--- src/rtl/bus_cycle_sequencer_pkg.sv ---
// Shared types and constants for the bus cycle sequencer: FSM state
// encoding, default bus timing and the read/write op encoding.
package bus_seq_pkg;

  typedef enum logic [1:0] {
    IDLE   = 2'd0,
    SETUP  = 2'd1,
    STROBE = 2'd2,
    HOLD   = 2'd3
  } bus_state_e;

  localparam int ADDR_W_DEF     = 2;
  localparam int DATA_W_DEF     = 8;
  localparam int SETUP_CYC_DEF  = 1;
  localparam int STROBE_CYC_DEF = 2;
  localparam int HOLD_CYC_DEF   = 1;
  localparam int CNT_W_DEF      = 4;

  localparam logic OP_READ  = 1'b0;
  localparam logic OP_WRITE = 1'b1;

endpackage

--- src/rtl/bus_cycle_sequencer_if.sv ---
// Request/bus interface of the bus cycle sequencer.
// Optional macro BUS_CYCLE_READY_EN adds the READY input and wait_cnt output.
// The sequencer uses the slave modport; requesters and the bus model use master.
interface bus_cycle_sequencer_if
  import bus_seq_pkg::*;
#(
  parameter int ADDR_W = ADDR_W_DEF,
  parameter int DATA_W = DATA_W_DEF,
  parameter int CNT_W  = CNT_W_DEF
);
  logic [1:0]          req;
  logic [1:0]          req_we;
  logic [2*ADDR_W-1:0] req_addr;
  logic [2*DATA_W-1:0] req_wdata;
  logic [1:0]          gnt;
  logic [1:0]          done;
  logic [DATA_W-1:0]   rdata;
  logic [ADDR_W-1:0]   A;
  logic [DATA_W-1:0]   DOUT;
  logic                DOUT_oe;
  logic [DATA_W-1:0]   DIN;
  logic                WR_n;
  logic                RD_n;
  logic                busy;
`ifdef BUS_CYCLE_READY_EN
  logic                READY;
  logic [CNT_W-1:0]    wait_cnt;
`endif

  modport slave (
    input  req, req_we, req_addr, req_wdata, DIN,
`ifdef BUS_CYCLE_READY_EN
    input  READY,
    output wait_cnt,
`endif
    output gnt, done, rdata, A, DOUT, DOUT_oe, WR_n, RD_n, busy
  );

  modport master (
    output req, req_we, req_addr, req_wdata, DIN,
`ifdef BUS_CYCLE_READY_EN
    output READY,
    input  wait_cnt,
`endif
    input  gnt, done, rdata, A, DOUT, DOUT_oe, WR_n, RD_n, busy
  );

endinterface

--- src/rtl/bus_cycle_sequencer_rr_arbiter2.sv ---
// Two-input round-robin arbiter. The pointer names the requester with
// priority; after a grant it points at the requester that did not win.
module rr_arbiter2 (
  input  logic [1:0] req,
  input  logic       ptr,
  input  logic       en,
  output logic [1:0] gnt,
  output logic       ptr_next
);

  // Pick the first requesting index starting at the pointer.
  always_comb begin
    gnt      = 2'b00;
    ptr_next = ptr;
    if (en) begin
      if (req[ptr]) begin
        gnt[ptr] = 1'b1;
        ptr_next = ~ptr;
      end else if (req[~ptr]) begin
        gnt[~ptr] = 1'b1;
        ptr_next  = ptr;
      end
    end
  end

endmodule

--- src/rtl/bus_cycle_sequencer.sv ---
// Bus cycle sequencer: arbitrates two internal requesters and runs one
// external bus cycle at a time (SETUP -> STROBE -> HOLD) with programmable
// phase lengths. All bus outputs are registered.
// Optional macro BUS_CYCLE_READY_EN: READY stretches the last strobe cycle,
// wait_cnt reports the number of stretch cycles.
module bus_cycle_sequencer
  import bus_seq_pkg::*;
#(
  parameter int ADDR_W     = ADDR_W_DEF,
  parameter int DATA_W     = DATA_W_DEF,
  parameter int SETUP_CYC  = SETUP_CYC_DEF,
  parameter int STROBE_CYC = STROBE_CYC_DEF,
  parameter int HOLD_CYC   = HOLD_CYC_DEF,
  parameter int CNT_W      = CNT_W_DEF
) (
  input logic                  clk,
  input logic                  rst_n,
  bus_cycle_sequencer_if.slave bif
);

  localparam bit PARAMS_OK =
    (SETUP_CYC >= 1) && (STROBE_CYC >= 1) && (HOLD_CYC >= 1) &&
    (SETUP_CYC < (1 << CNT_W)) && (STROBE_CYC < (1 << CNT_W)) &&
    (HOLD_CYC < (1 << CNT_W));

  generate
    if (!PARAMS_OK) begin : g_param_check
      $fatal(1, "bus_cycle_sequencer: phase lengths must be >=1 and < 2**CNT_W");
    end
  endgenerate

  // Counter load values: the counter runs down to zero on the last phase cycle.
  localparam logic [CNT_W-1:0] SETUP_LOAD  = CNT_W'(SETUP_CYC - 1);
  localparam logic [CNT_W-1:0] STROBE_LOAD = CNT_W'(STROBE_CYC - 1);
  localparam logic [CNT_W-1:0] HOLD_LOAD   = CNT_W'(HOLD_CYC - 1);

  bus_state_e        state_q, state_d;
  logic [CNT_W-1:0]  cnt_q, cnt_d;
  logic              ptr_q, ptr_d;
  logic              owner_q, owner_d;
  logic              op_q, op_d;
  logic [ADDR_W-1:0] a_q, a_d;
  logic [DATA_W-1:0] dout_q, dout_d;
  logic              dout_oe_q, dout_oe_d;
  logic [DATA_W-1:0] rdata_q, rdata_d;
  logic              wr_n_q, wr_n_d;
  logic              rd_n_q, rd_n_d;
  logic [1:0]        gnt_q, gnt_d;
  logic [1:0]        done_q, done_d;
`ifdef BUS_CYCLE_READY_EN
  logic [CNT_W-1:0]  wait_q, wait_d;
`endif

  logic [1:0] arb_gnt;
  logic       arb_ptr_next;
  logic       strobe_end;
  logic       win;

  rr_arbiter2 u_arb (
    .req      (bif.req),
    .ptr      (ptr_q),
    .en       (state_q == IDLE),
    .gnt      (arb_gnt),
    .ptr_next (arb_ptr_next)
  );

  // Next-state and next-output logic of the bus cycle FSM.
  always_comb begin
    state_d    = state_q;
    cnt_d      = cnt_q;
    ptr_d      = ptr_q;
    owner_d    = owner_q;
    op_d       = op_q;
    a_d        = a_q;
    dout_d     = dout_q;
    dout_oe_d  = dout_oe_q;
    rdata_d    = rdata_q;
    wr_n_d     = wr_n_q;
    rd_n_d     = rd_n_q;
    gnt_d      = 2'b00;
    done_d     = 2'b00;
    strobe_end = 1'b0;
    win        = arb_gnt[1];
`ifdef BUS_CYCLE_READY_EN
    wait_d     = wait_q;
`endif

    case (state_q)
      IDLE: begin
        if (arb_gnt != 2'b00) begin
          gnt_d     = arb_gnt;
          owner_d   = win;
          op_d      = win ? bif.req_we[1] : bif.req_we[0];
          a_d       = win ? bif.req_addr[2*ADDR_W-1:ADDR_W] : bif.req_addr[ADDR_W-1:0];
          dout_d    = win ? bif.req_wdata[2*DATA_W-1:DATA_W] : bif.req_wdata[DATA_W-1:0];
          dout_oe_d = (op_d == OP_WRITE);
          ptr_d     = arb_ptr_next;
          cnt_d     = SETUP_LOAD;
          state_d   = SETUP;
`ifdef BUS_CYCLE_READY_EN
          wait_d    = '0;
`endif
        end
      end

      SETUP: begin
        if (cnt_q == '0) begin
          state_d = STROBE;
          cnt_d   = STROBE_LOAD;
          wr_n_d  = (op_q != OP_WRITE);
          rd_n_d  = (op_q == OP_WRITE);
        end else begin
          cnt_d = cnt_q - 1'b1;
        end
      end

      STROBE: begin
        if (cnt_q == '0) begin
`ifdef BUS_CYCLE_READY_EN
          if (bif.READY) begin
            strobe_end = 1'b1;
          end else if (wait_q != '1) begin
            wait_d = wait_q + 1'b1;
          end
`else
          strobe_end = 1'b1;
`endif
        end else begin
          cnt_d = cnt_q - 1'b1;
        end
        if (strobe_end) begin
          if (op_q == OP_READ) begin
            rdata_d = bif.DIN;
          end
          state_d = HOLD;
          cnt_d   = HOLD_LOAD;
          wr_n_d  = 1'b1;
          rd_n_d  = 1'b1;
        end
      end

      HOLD: begin
        if (cnt_q == '0) begin
          state_d         = IDLE;
          done_d[owner_q] = 1'b1;
          dout_oe_d       = 1'b0;
        end else begin
          cnt_d = cnt_q - 1'b1;
        end
      end

      default: state_d = IDLE;
    endcase
  end

  // State and registered outputs; reset aborts any cycle in flight.
  always_ff @(posedge clk or negedge rst_n) begin
    if (!rst_n) begin
      state_q   <= IDLE;
      cnt_q     <= '0;
      ptr_q     <= 1'b0;
      owner_q   <= 1'b0;
      op_q      <= OP_READ;
      a_q       <= '0;
      dout_q    <= '0;
      dout_oe_q <= 1'b0;
      rdata_q   <= '0;
      wr_n_q    <= 1'b1;
      rd_n_q    <= 1'b1;
      gnt_q     <= 2'b00;
      done_q    <= 2'b00;
`ifdef BUS_CYCLE_READY_EN
      wait_q    <= '0;
`endif
    end else begin
      state_q   <= state_d;
      cnt_q     <= cnt_d;
      ptr_q     <= ptr_d;
      owner_q   <= owner_d;
      op_q      <= op_d;
      a_q       <= a_d;
      dout_q    <= dout_d;
      dout_oe_q <= dout_oe_d;
      rdata_q   <= rdata_d;
      wr_n_q    <= wr_n_d;
      rd_n_q    <= rd_n_d;
      gnt_q     <= gnt_d;
      done_q    <= done_d;
`ifdef BUS_CYCLE_READY_EN
      wait_q    <= wait_d;
`endif
    end
  end

  assign bif.gnt     = gnt_q;
  assign bif.done    = done_q;
  assign bif.rdata   = rdata_q;
  assign bif.A       = a_q;
  assign bif.DOUT    = dout_q;
  assign bif.DOUT_oe = dout_oe_q;
  assign bif.WR_n    = wr_n_q;
  assign bif.RD_n    = rd_n_q;
  assign bif.busy    = (state_q != IDLE);
`ifdef BUS_CYCLE_READY_EN
  assign bif.wait_cnt = wait_q;
`endif

endmodule

--- src/flat_wrapper.sv ---
// flat-port wrapper written by rule: the top's interface ports become plain ports
module bus_cycle_sequencer_flat import bus_seq_pkg::*;
#(
  parameter int ADDR_W     = ADDR_W_DEF,
  parameter int DATA_W     = DATA_W_DEF,
  parameter int SETUP_CYC  = SETUP_CYC_DEF,
  parameter int STROBE_CYC = STROBE_CYC_DEF,
  parameter int HOLD_CYC   = HOLD_CYC_DEF,
  parameter int CNT_W      = CNT_W_DEF
)
  (clk, rst_n, bif_req, bif_req_we, bif_req_addr, bif_req_wdata, bif_DIN, bif_gnt, bif_done, bif_rdata, bif_A, bif_DOUT, bif_DOUT_oe, bif_WR_n, bif_RD_n, bif_busy);
  bus_cycle_sequencer_if #(.ADDR_W(ADDR_W), .DATA_W(DATA_W), .CNT_W(CNT_W)) bif_i ();
  input logic clk;
  input logic rst_n;
  input wire logic [$bits(bif_i.req)-1:0] bif_req;
  input wire logic [$bits(bif_i.req_we)-1:0] bif_req_we;
  input wire logic [$bits(bif_i.req_addr)-1:0] bif_req_addr;
  input wire logic [$bits(bif_i.req_wdata)-1:0] bif_req_wdata;
  input wire logic [$bits(bif_i.DIN)-1:0] bif_DIN;
  output wire logic [$bits(bif_i.gnt)-1:0] bif_gnt;
  output wire logic [$bits(bif_i.done)-1:0] bif_done;
  output wire logic [$bits(bif_i.rdata)-1:0] bif_rdata;
  output wire logic [$bits(bif_i.A)-1:0] bif_A;
  output wire logic [$bits(bif_i.DOUT)-1:0] bif_DOUT;
  output wire logic [$bits(bif_i.DOUT_oe)-1:0] bif_DOUT_oe;
  output wire logic [$bits(bif_i.WR_n)-1:0] bif_WR_n;
  output wire logic [$bits(bif_i.RD_n)-1:0] bif_RD_n;
  output wire logic [$bits(bif_i.busy)-1:0] bif_busy;
  assign bif_i.req = bif_req;
  assign bif_i.req_we = bif_req_we;
  assign bif_i.req_addr = bif_req_addr;
  assign bif_i.req_wdata = bif_req_wdata;
  assign bif_i.DIN = bif_DIN;
  assign bif_gnt = bif_i.gnt;
  assign bif_done = bif_i.done;
  assign bif_rdata = bif_i.rdata;
  assign bif_A = bif_i.A;
  assign bif_DOUT = bif_i.DOUT;
  assign bif_DOUT_oe = bif_i.DOUT_oe;
  assign bif_WR_n = bif_i.WR_n;
  assign bif_RD_n = bif_i.RD_n;
  assign bif_busy = bif_i.busy;
  bus_cycle_sequencer #(.ADDR_W(ADDR_W), .DATA_W(DATA_W), .SETUP_CYC(SETUP_CYC), .STROBE_CYC(STROBE_CYC), .HOLD_CYC(HOLD_CYC), .CNT_W(CNT_W)) u_core (.clk(clk), .rst_n(rst_n), .bif(bif_i));
endmodule
--- config.mk ---
export PLATFORM = asap7
export DESIGN_NAME = bus_cycle_sequencer_flat
export DESIGN_NICKNAME = d
export VERILOG_FILES = /design/src/rtl/bus_cycle_sequencer_pkg.sv /design/src/rtl/bus_cycle_sequencer_if.sv /design/src/rtl/bus_cycle_sequencer_rr_arbiter2.sv /design/src/rtl/bus_cycle_sequencer.sv /design/src/flat_wrapper.sv
export SDC_FILE = /design/constraint.sdc
export NUM_CORES = 1
export LEC_CHECK = 0
export ABC_AREA = 1
export ABC_CLOCK_PERIOD_IN_PS = 233
export BUFFER_PORTS_ARGS = -buffer_cell BUFx2_ASAP7_75t_R
export CAP_MARGIN = 15
export CORE_UTILIZATION = 50
export CORNER = BC
export CTS_CLUSTER_SIZE = 28
export DETAILED_ROUTE_END_ITERATION = 8
export PLACE_DENSITY = 0.87
export SLEW_MARGIN = 20
export SYNTH_ARGS = -nofsm -noshare
export SYNTH_HDL_FRONTEND = slang
export SYNTH_SLANG_ARGS = --single-unit
--- constraint.sdc ---
# times in ps, capacitances in fF
create_clock -name clk -period 233 [get_ports clk]
set_input_delay 69.9 -clock clk [delete_from_list [all_inputs] [get_ports clk]]
set_output_delay 69.9 -clock clk [all_outputs]
set_load 3 [all_outputs]
==> results.yml, run 1 <==
outcome:
  outcome: "finished, final reports clean"
logic_synthesis:
  ys_ff_latch: 34
  yosysSeqAreaShare_pct: 45.7
  synth_xor_area_share_pct: 0.568
  synth-simple-area-share_pct: 22.0
  synth_comb_area_leader: "simple AND/OR/NAND/NOR gates"
  avgSynthCellArea_sq_um: 0.140
  synthDistinctLibCells: 25
  syn_inst: 201
  synth_fa_ha_area_share_pct: 0
  synthesis.area_sq_um: 28.2
  synth_compound_area_share_pct: 19.6
  synth_warnings: 1
placement:
  place_area_sq_um: 34.6
  gp_congestion: 0.515
  port_buffers: 59
  dp_hpwl_um: 388
drt:
  drt-m2-wl_um: 164
  drt_iter0_markers: 46
  via_per_inst: 5.65
  vias: 1973
  wl_per_cell_um: 1.43
  dr_wl_m3_um: 251
  routed_wl_um: 498
  m4_length_um: 42
  drtPass1Iterations: 3
  final_antenna_net_count: 0
  drc: 0
floorplan:
  core_area_sq_um: 54.3
  core.rowCount: 27
  die_w_um: 9.51
  pin_count: 60
  dieArea_sq_um: 90.5
  initial_utilization_pct: 52.0
  die_height_um: 9.51
power_and_ir_drop:
  p_per_area_nw_per_um2: 36200
  switching_power_uw: 557
  sw_frac_of_total_pct: 43.3
  p_leak_uw: 0.0170
  p_int_uw: 728
  p_seq_share_pct: 30.5
  peakVddDrop_v: 0.00616
  clkPwrFrac_pct: 13.0
  combPwrFrac_pct: 56.6
timing:
  fin_crit_sh_pct: 95.0
  finalHoldViolations: 0
  final.min_clock_period_ps: 221
  relSlewSlack_pct: 64.4
  finClkSkew_ps: 2.92
  rsz0062_at_grt: "no"
  tns_ps: 0
  setup-violations-final: 0
  slew_violations: 0
  worst_pin_slew_ps: 114
  max_freq_mhz: 4520
  hold-worst-slack_ps: 38.7
grt:
  grt_pass1_wl_um: 857
  gr-usage-all-layers_pct: 7.50
  grt_max_degree: 35
  first_global_vias: 1974
  overflow: 0
worst_setup_path:
  cp_slowest_cell: "DFFASRHQNx1"
  crit_family: "flip-flops"
  regToRegEndpoint: "u_core.bif.rdata[1]$_DFFE_PN0P_"
  crit_arrival_ps: 151
  required_ps: 163
  worstPathCellList: "AND2x4 > INVx5 > BUFx2"
  worstRegToRegCells: 5
  r2r_start: "u_core.cnt_q[0]$_DFFE_PN0P_"
  slowest_delay_ps: 48
  rrSetupSlack_ps: 34
  path_max_fanout: 20
  critPathKind: "register to output port"
  crit_path_start_kind: "register"
  endpoint_kind: "output port"
  critical_path_buf_inv_count: 2
layout:
  fillers: 313
  utilization_pct: 65.5
  final_cell_area_sq_um: 35.6
  fin_nets: 328
  antenna_cells: 0
  layout-drive-gt1-share_pct: 36.9
  syn2layout_area_growth_pct: 26.0
min_path:
  hp-start: "u_core.cnt_q[2]$_DFFE_PN0P_"
  min_path_type: "register to register"
  holdPathStages: 1
  holdPathEnd: "u_core.cnt_q[2]$_DFFE_PN0P_"
cts:
  clk_latency_ps: 38
  root_buffer: "BUFx2"
  clk_pin_slew_worst_paths_ps: 24
  tritoncts: "built"
  numClockSinks: 34
  ctsHoldBuffers: 0
  htreeDepth: 2
  cts_buffer_depth: 2
  cts_inserted_buffers: 5
flow_run:
  maxCapViolCount: 0
-- Yosys cell counts --
master | instances | area [sq um]
TIEHIx1 | 1 | 0.0437
NOR3x1 | 2 | 0.321
AOI22x1 | 3 | 0.437
XOR2x2 | 1 | 0.160
OR2x2 | 9 | 0.787
INVx5 | 1 | 0.102
OAI21x1 | 14 | 1.63
NAND2x2 | 10 | 1.46
DFFASRHQNx1 | 34 | 12.9
NAND2x1 | 8 | 0.700
BUFx3 | 3 | 0.262
BUFx6f | 2 | 0.292
AOI21x1 | 14 | 1.63
BUFx12f | 2 | 0.525
OAI22x1 | 2 | 0.292
INVx1 | 43 | 1.88
AOI211x1 | 2 | 0.350
AND2x4 | 1 | 0.146
AO21x1 | 3 | 0.262
AND3x1 | 21 | 1.84
BUFx2 | 3 | 0.219
NOR2x1 | 6 | 0.525
OA21x2 | 9 | 0.919
AND2x2 | 5 | 0.437
INVx2 | 2 | 0.117
-- logic make-up (layout without fill, tap and decap cells) --
family,count (synthesis),after routing
simple gates,62,62
buf+inv,56,117
compound gates,47,47
flops,34,34
other cells,1,34
xor+xnor,1,1
-- power groups by stage --
stage / clock (uW) / combinational [uW] / sequential, uW
floorplan: 0 / 626 / 397
global placement: 0 / 715 / 402
detailed placement: 0 / 721 / 403
CTS: 167 / 732 / 392
global route: 174 / 768 / 397
finish: 167 / 727 / 392
-- through the flow --
stage | total power [uW] | cells | setup WS [ps]
finish | 1290 | 349 | 11.7
global route | 1340 | 349 | 7.63
CTS | 1290 | 349 | 13.6
detailed placement | 1120 | 340 | 29.0
global placement | 1120 | 340 | 31.2
floorplan | 1020 | 234 | 59.8
-- flip-flops by register name, summed over array words and instances, names as in the netlist --
name,flops
u_core.bif.gnt,2
u_core.bif.rdata,8
u_core.bif.DOUT,8
u_core.bif.RD_n,1
u_core.cnt_q,4
u_core.bif.done,2
u_core.op_q,1
u_core.ptr_q,1
u_core.state_q,2
u_core.bif.A,2
u_core.owner_q,1
u_core.bif.WR_n,1
u_core.bif.DOUT_oe,1
-- worst max-delay path by stage --
stage | cells past startpoint | startpoint | slack (ps) | end
3_5_place_dp | 7 | bif_req[1] | 29 | u_core.op_q$_DFFE_PN0P_
2_1_floorplan | 6 | u_core.cnt_q[0]$_DFFE_PN0P_ | 60 | u_core.bif.rdata[0]$_DFFE_PN0P_
4_1_cts | 3 | u_core.state_q[1]$_DFFE_PN0P_ | 14 | bif_busy
5_1_grt | 3 | u_core.state_q[0]$_DFFE_PN0P_ | 8 | bif_busy
6_report | 3 | u_core.state_q[0]$_DFFE_PN0P_ | 12 | bif_busy
3_3_place_gp | 6 | bif_req[1] | 31 | u_core.owner_q$_DFFE_PN0P_
-- layer usage --
metal,global-route usage [%],up-vias,share of wire (%)
M1,-,774,-
M2,15.3,1035,33
M3,14.5,117,50
M4,3.03,47,8.4
M5,4.13,0,7.8
M6,0,0,0
M7,0,-,0
-- placed cells by master (no fill, tap or decap) --
cell,n
AND2x2,5
AND2x4,1
AND3x1,21
AO21x1,3
AOI211x1,2
AOI21x1,14
AOI22x1,3
BUFx12,2
BUFx2,64
BUFx3,3
BUFx6f,1
DFFASRHQNx1,34
INVx1,43
INVx2,2
INVx3,1
INVx5,1
NAND2x1,8
NAND2x2,10
NOR2x1,6
NOR3x1,2
OA21x2,9
OAI21x1,14
OAI22x1,2
OR2x2,9
TIEHIx1,34
XOR2x2,1
-- final cells by class --
cell class              count  area, sq um  area share [%]
flip-flops and latches     34         12.9            36.2
multi-input cells         110         11.9            33.5
repair buffers             63         4.71            13.2
inverters                  46         2.10            5.90
well taps                  54         1.57            4.43
tie cells                  34         1.49            4.18
clock buffers               7        0.831            2.34
clock inverters             1       0.0729           0.205
-- timing repair --
action,CTS,global route
setup buffers,1,0
resized for setup,0,0
endpoints found under the setup margin,1,0
Note: power is estimated with default switching activity, not from simulation.
==> run 2: changes to the inputs <==
--- a/config.mk
+++ b/config.mk
@@ -9,11 +9,11 @@
 export ABC_CLOCK_PERIOD_IN_PS = 233
 export BUFFER_PORTS_ARGS = -buffer_cell BUFx2_ASAP7_75t_R
 export CAP_MARGIN = 15
-export CORE_UTILIZATION = 50
+export CORE_UTILIZATION = 30
 export CORNER = BC
 export CTS_CLUSTER_SIZE = 28
 export DETAILED_ROUTE_END_ITERATION = 8
-export PLACE_DENSITY = 0.87
+export PLACE_DENSITY = 0.62
 export SLEW_MARGIN = 20
 export SYNTH_ARGS = -nofsm -noshare
 export SYNTH_HDL_FRONTEND = slang
==> run 2 against run 1 <==
  * Sequential share of layout area decreased by 0.54 points
  * First-iteration DRC count decreased by 8.7%
  * Maximum frequency increased by 0.36%
  * Combinational power about the same
  * Cell count increased by 4.9%
  * Via count decreased by 0.81%
  * Non-clock buffer count increased by 1
  * Wire length increased by 8.2%
  * Sequential power about the same
  * Clock-buffer cell count increased by 1
  * Global-route usage decreased by 2.5 points
==> results.yml, run 2 (same netlist as run 1, synthesis figures left out) <==
outcome:
  outcome: "finished, final reports clean"
power_and_ir_drop:
  peakVddDrop_v: 0.00582
  p_leak_uw: 0.0171
  p_per_area_nw_per_um2: 35500
drt:
  drc: 0
  drt_iter0_markers: 42
  routed_wl_um: 539
  via_per_inst: 5.35
  vias: 1957
  final_antenna_net_count: 0
  wl_per_cell_um: 1.47
  drtPass1Iterations: 2
timing:
  fin_crit_sh_pct: 94.7
  finClkSkew_ps: 3.82
  setup-violations-final: 0
  tns_ps: 0
  worst_pin_slew_ps: 84.3
  hold-worst-slack_ps: 39.0
  finalHoldViolations: 0
  relSlewSlack_pct: 73.7
  rsz0062_at_grt: "no"
  slew_violations: 0
  final.min_clock_period_ps: 221
  max_freq_mhz: 4530
grt:
  gr-usage-all-layers_pct: 5.02
  first_global_vias: 2021
  overflow: 0
  grt_pass1_wl_um: 884
  grt_max_degree: 25
worst_setup_path:
  worstRegToRegCells: 5
  regToRegEndpoint: "u_core.bif.RD_n$_DFFE_PN1P_"
  rrSetupSlack_ps: 36
  required_ps: 163
  crit_path_start_kind: "register"
  crit_arrival_ps: 151
  crit_end: "bif_busy"
  endpoint_kind: "output port"
  cp-startpoint: "u_core.state_q[1]$_DFFE_PN0P_"
  critPathKind: "register to output port"
  path_max_fanout: 20
  r2r_start: "u_core.cnt_q[0]$_DFFE_PN0P_"
placement:
  dp_hpwl_um: 418
  gp_congestion: 0.515
  dp_cells: 357
  port_buffers: 59
cts:
  post_cts_resized: 0
  cts_setup_buffers: 1
  ctsHoldBuffers: 0
  cts_inserted_buffers: 5
  tritoncts: "built"
  clk_latency_ps: 38
  htreeDepth: 2
  clk_pin_slew_worst_paths_ps: 24
  numClockSinks: 34
  root_buffer: "BUFx2"
  cts_buffer_depth: 2
floorplan:
  die_height_um: 11.7
  pin_count: 60
  dieArea_sq_um: 137
  initial_utilization_pct: 30.9
  core.rowCount: 35
  core_area_sq_um: 91.3
  die_w_um: 11.7
layout:
  fin_nets: 329
  utilization_pct: 39.5
  final_cell_mix: "64 x BUFx2, 43 x INVx1, 34 x DFFASRHQNx1, 34 x TIEHIx1, 21 x AND3x1"
  layout-drive-gt1-share_pct: 37.2
  syn2layout_area_growth_pct: 27.9
  layout_commonest_cell: "BUFx2"
  antenna_cells: 0
  instances_no_fill: 366
flow_run:
  maxCapViolCount: 0
min_path:
  min_path_type: "register to register"
==> run 2: cell types whose count changed in the layout (fill, tap and decap cells not counted), sizes merged <==
cell,change
INV,-1
BUF,+2
==> run 2: layout make-up <==
cell class	count	area [sq um]
tap	70	2.04
fill	499	55.2
tie	34	1.49
multi-input combinational	110	11.9
inverter	46	2.10
sequential	34	12.9
timing repair buffer	64	4.80
clock buffer	8	0.889
==> run 2: stage by stage <==
stage                     setup WS (ps)  power [uW]  area (sq um)
after floorplan                    59.8        1020          29.7
after global placement             36.4        1120          35.1
after detailed placement           35.0        1130          35.1
after CTS                          12.4        1290          36.1
after global routing               6.42        1330          36.1
final                              12.5        1280          36.1
==> run 2: how the worst min path moves through the flow <==
stage	to	startpoint	depth (start not counted)
after detailed placement	u_core.cnt_q[2]$_DFFE_PN0P_	u_core.cnt_q[2]$_DFFE_PN0P_	1
after CTS	u_core.cnt_q[2]$_DFFE_PN0P_	u_core.cnt_q[2]$_DFFE_PN0P_	1
after floorplan	u_core.cnt_q[2]$_DFFE_PN0P_	u_core.cnt_q[2]$_DFFE_PN0P_	1
after global placement	u_core.cnt_q[2]$_DFFE_PN0P_	u_core.cnt_q[2]$_DFFE_PN0P_	1
after global routing	u_core.cnt_q[2]$_DFFE_PN0P_	u_core.cnt_q[2]$_DFFE_PN0P_	1
final	u_core.cnt_q[2]$_DFFE_PN0P_	u_core.cnt_q[2]$_DFFE_PN0P_	1
==> run 2: worst max-delay path: stages (launching register included) <==
cell and delay [ps]:
DFFASRHQNx1 48, AND2x4 30, INVx5 12, BUFx2 18
==> run 2: per-layer routing <==
layer | track usage, % | vias up | wire (um)
M1 | - | 776 | -
M2 | 10.8 | 1048 | 206
M3 | 9.40 | 94 | 250
M4 | 1.85 | 39 | 45
M5 | 2.74 | 0 | 37
M6 | 0 | 0 | 0
M7 | 0 | - | 0
==> run 2: where the power goes <==
part	switching (uW)	leakage (uW)	internal, uW
Clock	73.9	0.000674	86.5
Sequential	47.1	0.00385	344
Combinational	433	0.0125	295
Total	554	0.0171	726
==> run 3: changes to the inputs <==
--- a/config.mk
+++ b/config.mk
@@ -5,7 +5,6 @@
 export SDC_FILE = /design/constraint.sdc
 export NUM_CORES = 1
 export LEC_CHECK = 0
-export ABC_AREA = 1
 export ABC_CLOCK_PERIOD_IN_PS = 233
 export BUFFER_PORTS_ARGS = -buffer_cell BUFx2_ASAP7_75t_R
 export CAP_MARGIN = 15
==> run 3 against run 2 <==
  * Worst hold slack gained 1.4 ps
  * Clock-buffer cell count shrank 3
  * Largest power group unchanged
  * Worst setup slack gained 4.4 ps
==> results.yml, run 3 <==
logic_synthesis:
  synth_commonest_cells: "37 x INVx1, 34 x DFFASRHQNx1, 16 x NOR2x1, 12 x AO21x1"
  yosysSeqAreaShare_pct: 50.1
  synth_warnings: 1
  yosysTopAreaCellShare_pct: 50.1
  async_flop_share_pct: 100
  ys_ff_latch: 34
  syn_inst: 174
  synth_compound_area_share_pct: 21.5
  synth_flop_cell: "DFFASRHQNx1"
  synthTopCellsByArea: "DFFASRHQNx1 50%, INVx1 6.3%, OA31x2 6.0%"
  synth_comb_area_leader: "compound AO/OA/AOI/OAI gates"
  avgSynthCellArea_sq_um: 0.148
  synth_top_area_cell: "DFFASRHQNx1"
  synth_xor_area_share_pct: 0.624
  synthesis.area_sq_um: 25.7
  synth_fa_ha_area_share_pct: 0
  synth.most_common_cell: "INVx1"
  synth-simple-area-share_pct: 18.1
  synthDistinctLibCells: 29
layout:
  syn2layout_area_growth_pct: 31.7
  fin_nets: 307
  fillers: 433
  layout-drive-gt1-share_pct: 42.7
  utilization_pct: 41.4
  final_cell_mix: "64 x BUFx2, 37 x INVx1, 34 x DFFASRHQNx1, 34 x TIEHIx1, 16 x NOR2x1"
  antenna_cells: 0
  layout_commonest_cell: "BUFx2"
drt:
  drc: 0
  drt_iter0_markers: 70
  wl_per_cell_um: 1.49
  final_antenna_net_count: 0
  routed_wl_um: 508
  drtPass1Iterations: 2
  vias: 1887
  via_per_inst: 5.55
cts:
  clk_pin_slew_worst_paths_ps: 27
  post_cts_resized: 0
  tritoncts: "built"
  cts_buffer_depth: 2
  clk_latency_ps: 39
  htreeDepth: 2
  root_buffer: "BUFx2"
  numClockSinks: 34
  cts_inserted_buffers: 5
grt:
  grt_pass1_wl_um: 816
  grt_max_degree: 31
  gr-usage-all-layers_pct: 5.15
  overflow: 0
  first_global_vias: 1819
placement:
  gp_congestion: 0.496
  dp_hpwl_um: 388
  port_buffers: 59
power_and_ir_drop:
  peakVddDrop_v: 0.00698
  fin_total_pwr_uw: 1230
  p_leak_uw: 0.0151
  p_per_area_nw_per_um2: 36400
timing:
  final.min_clock_period_ps: 216
  worst_pin_slew_ps: 104
  slew_violations: 0
  finClkSkew_ps: 3.52
  max_freq_mhz: 4630
  tns_ps: 0
  fin_crit_sh_pct: 92.8
  finalHoldViolations: 0
  rsz0062_at_grt: "no"
  setup-violations-final: 0
  relSlewSlack_pct: 67.4
  hold-worst-slack_ps: 40.4
worst_setup_path:
  critPathKind: "register to output port"
  crit_arrival_ps: 146
  worstRegToRegCells: 6
  crit_path_start_kind: "register"
  path_max_fanout: 4
  cp-startpoint: "u_core.state_q[1]$_DFFE_PN0P_"
  required_ps: 163
  endpoint_kind: "output port"
  r2r_start: "u_core.state_q[1]$_DFFE_PN0P_"
min_path:
  hp-start: "bif_DIN[0]"
  min_path_type: "input pin to register"
  holdPathStages: 2
floorplan:
  core_area_sq_um: 81.8
  core.rowCount: 33
  die_height_um: 11.3
  dieArea_sq_um: 127
  die_w_um: 11.3
  initial_utilization_pct: 31.4
  pin_count: 60
outcome:
  outcome: "finished, final reports clean"
flow_run:
  maxCapViolCount: 0
## run 3: changes by cell type after synthesis, moves of 4 or more
cell	previous run	this run
AND2x2	5	11
NOR2x1	6	16
INVx1	43	37
NAND2x1	8	3
OAI21x1	14	3
AO21x1	3	12
AOI21x1	14	1
AND3x1	21	4
OA31x2	0	7
NAND2x2	10	0
OA21x2	9	5
## run 3: stage by stage
step | area, sq um | cells | worst slack [ps]
final | 33.9 | 340 | 16.9
after detailed placement | 33.1 | 330 | 23.2
after floorplan | 27.2 | 207 | 59.5
after global routing | 33.9 | 340 | 11.3
after CTS | 33.9 | 340 | 15.7
after global placement | 33.1 | 330 | 26.0
## run 3: area by class of cell
class / instances / area (sq um) / share of cell area (%)
timing repair buffer: 67 / 5.00 / 14.8
tap: 66 / 1.92 / 5.68
multi-input combinational: 94 / 10.4 / 30.6
inverter: 37 / 1.62 / 4.78
tie: 34 / 1.49 / 4.39
clock inverter: 3 / 0.248 / 0.731
clock buffer: 5 / 0.365 / 1.08
sequential: 34 / 12.9 / 38.0
## run 3: worst max-delay path, cell delays in order, from the launching register on
cell	delay [ps]
DFFASRHQNx1	48
AND2x2	25
INVx1	14
BUFx2	20
## run 3: where the power goes
group	leakage, uW	switching [uW]	internal (uW)	total (uW)
registers	0.00391	72.9	357	430
logic	0.0108	341	340	681
clock network	0.000397	84.3	37.6	122
## run 3: metal layers
metal / part of all wire, % / wire [um] / vias up / global-route usage, %
M1: - / - / 719 / -
M2: 35 / 180 / 999 / 10.8
M3: 47 / 240 / 121 / 9.71
M4: 8.7 / 44 / 48 / 1.52
M5: 8.5 / 43 / 0 / 3.49
M6: 0 / 0 / 0 / 0
M7: 0 / 0 / - / 0
## run 3: kinds of logic (layout without fill, tap and decap cells)
kind of cell,after synthesis,count (layout)
other,1,34
AOI/OAI and AO/OA,42,42
and+or+nand+nor,51,51
buffers and inverters,45,112
DFF,34,34
xor gates and xnor gates,1,1
## run 3: repair_timing
action / CTS / global route
setup buffers: 2 / 0
endpoints found under the hold margin: 0 / 0
hold buffers: 0 / 0
endpoints found under the setup margin: 1 / 0
## run 3: final timing paths
kind / end / slack [ps]
worst min-delay path: u_core.bif.rdata[0]$_DFFE_PN0P_ / 40
worst min register to register: u_core.bif.RD_n$_DFFE_PN1P_ / 41
min in group asynchronous: u_core.bif.A[1]$_DFFE_PN0P_ / 44
max in group asynchronous: u_core.bif.DOUT[3]$_DFFE_PN0P_ / 133
worst max-delay path: bif_busy / 17
worst max register to register: u_core.bif.rdata[0]$_DFFE_PN0P_ / 37
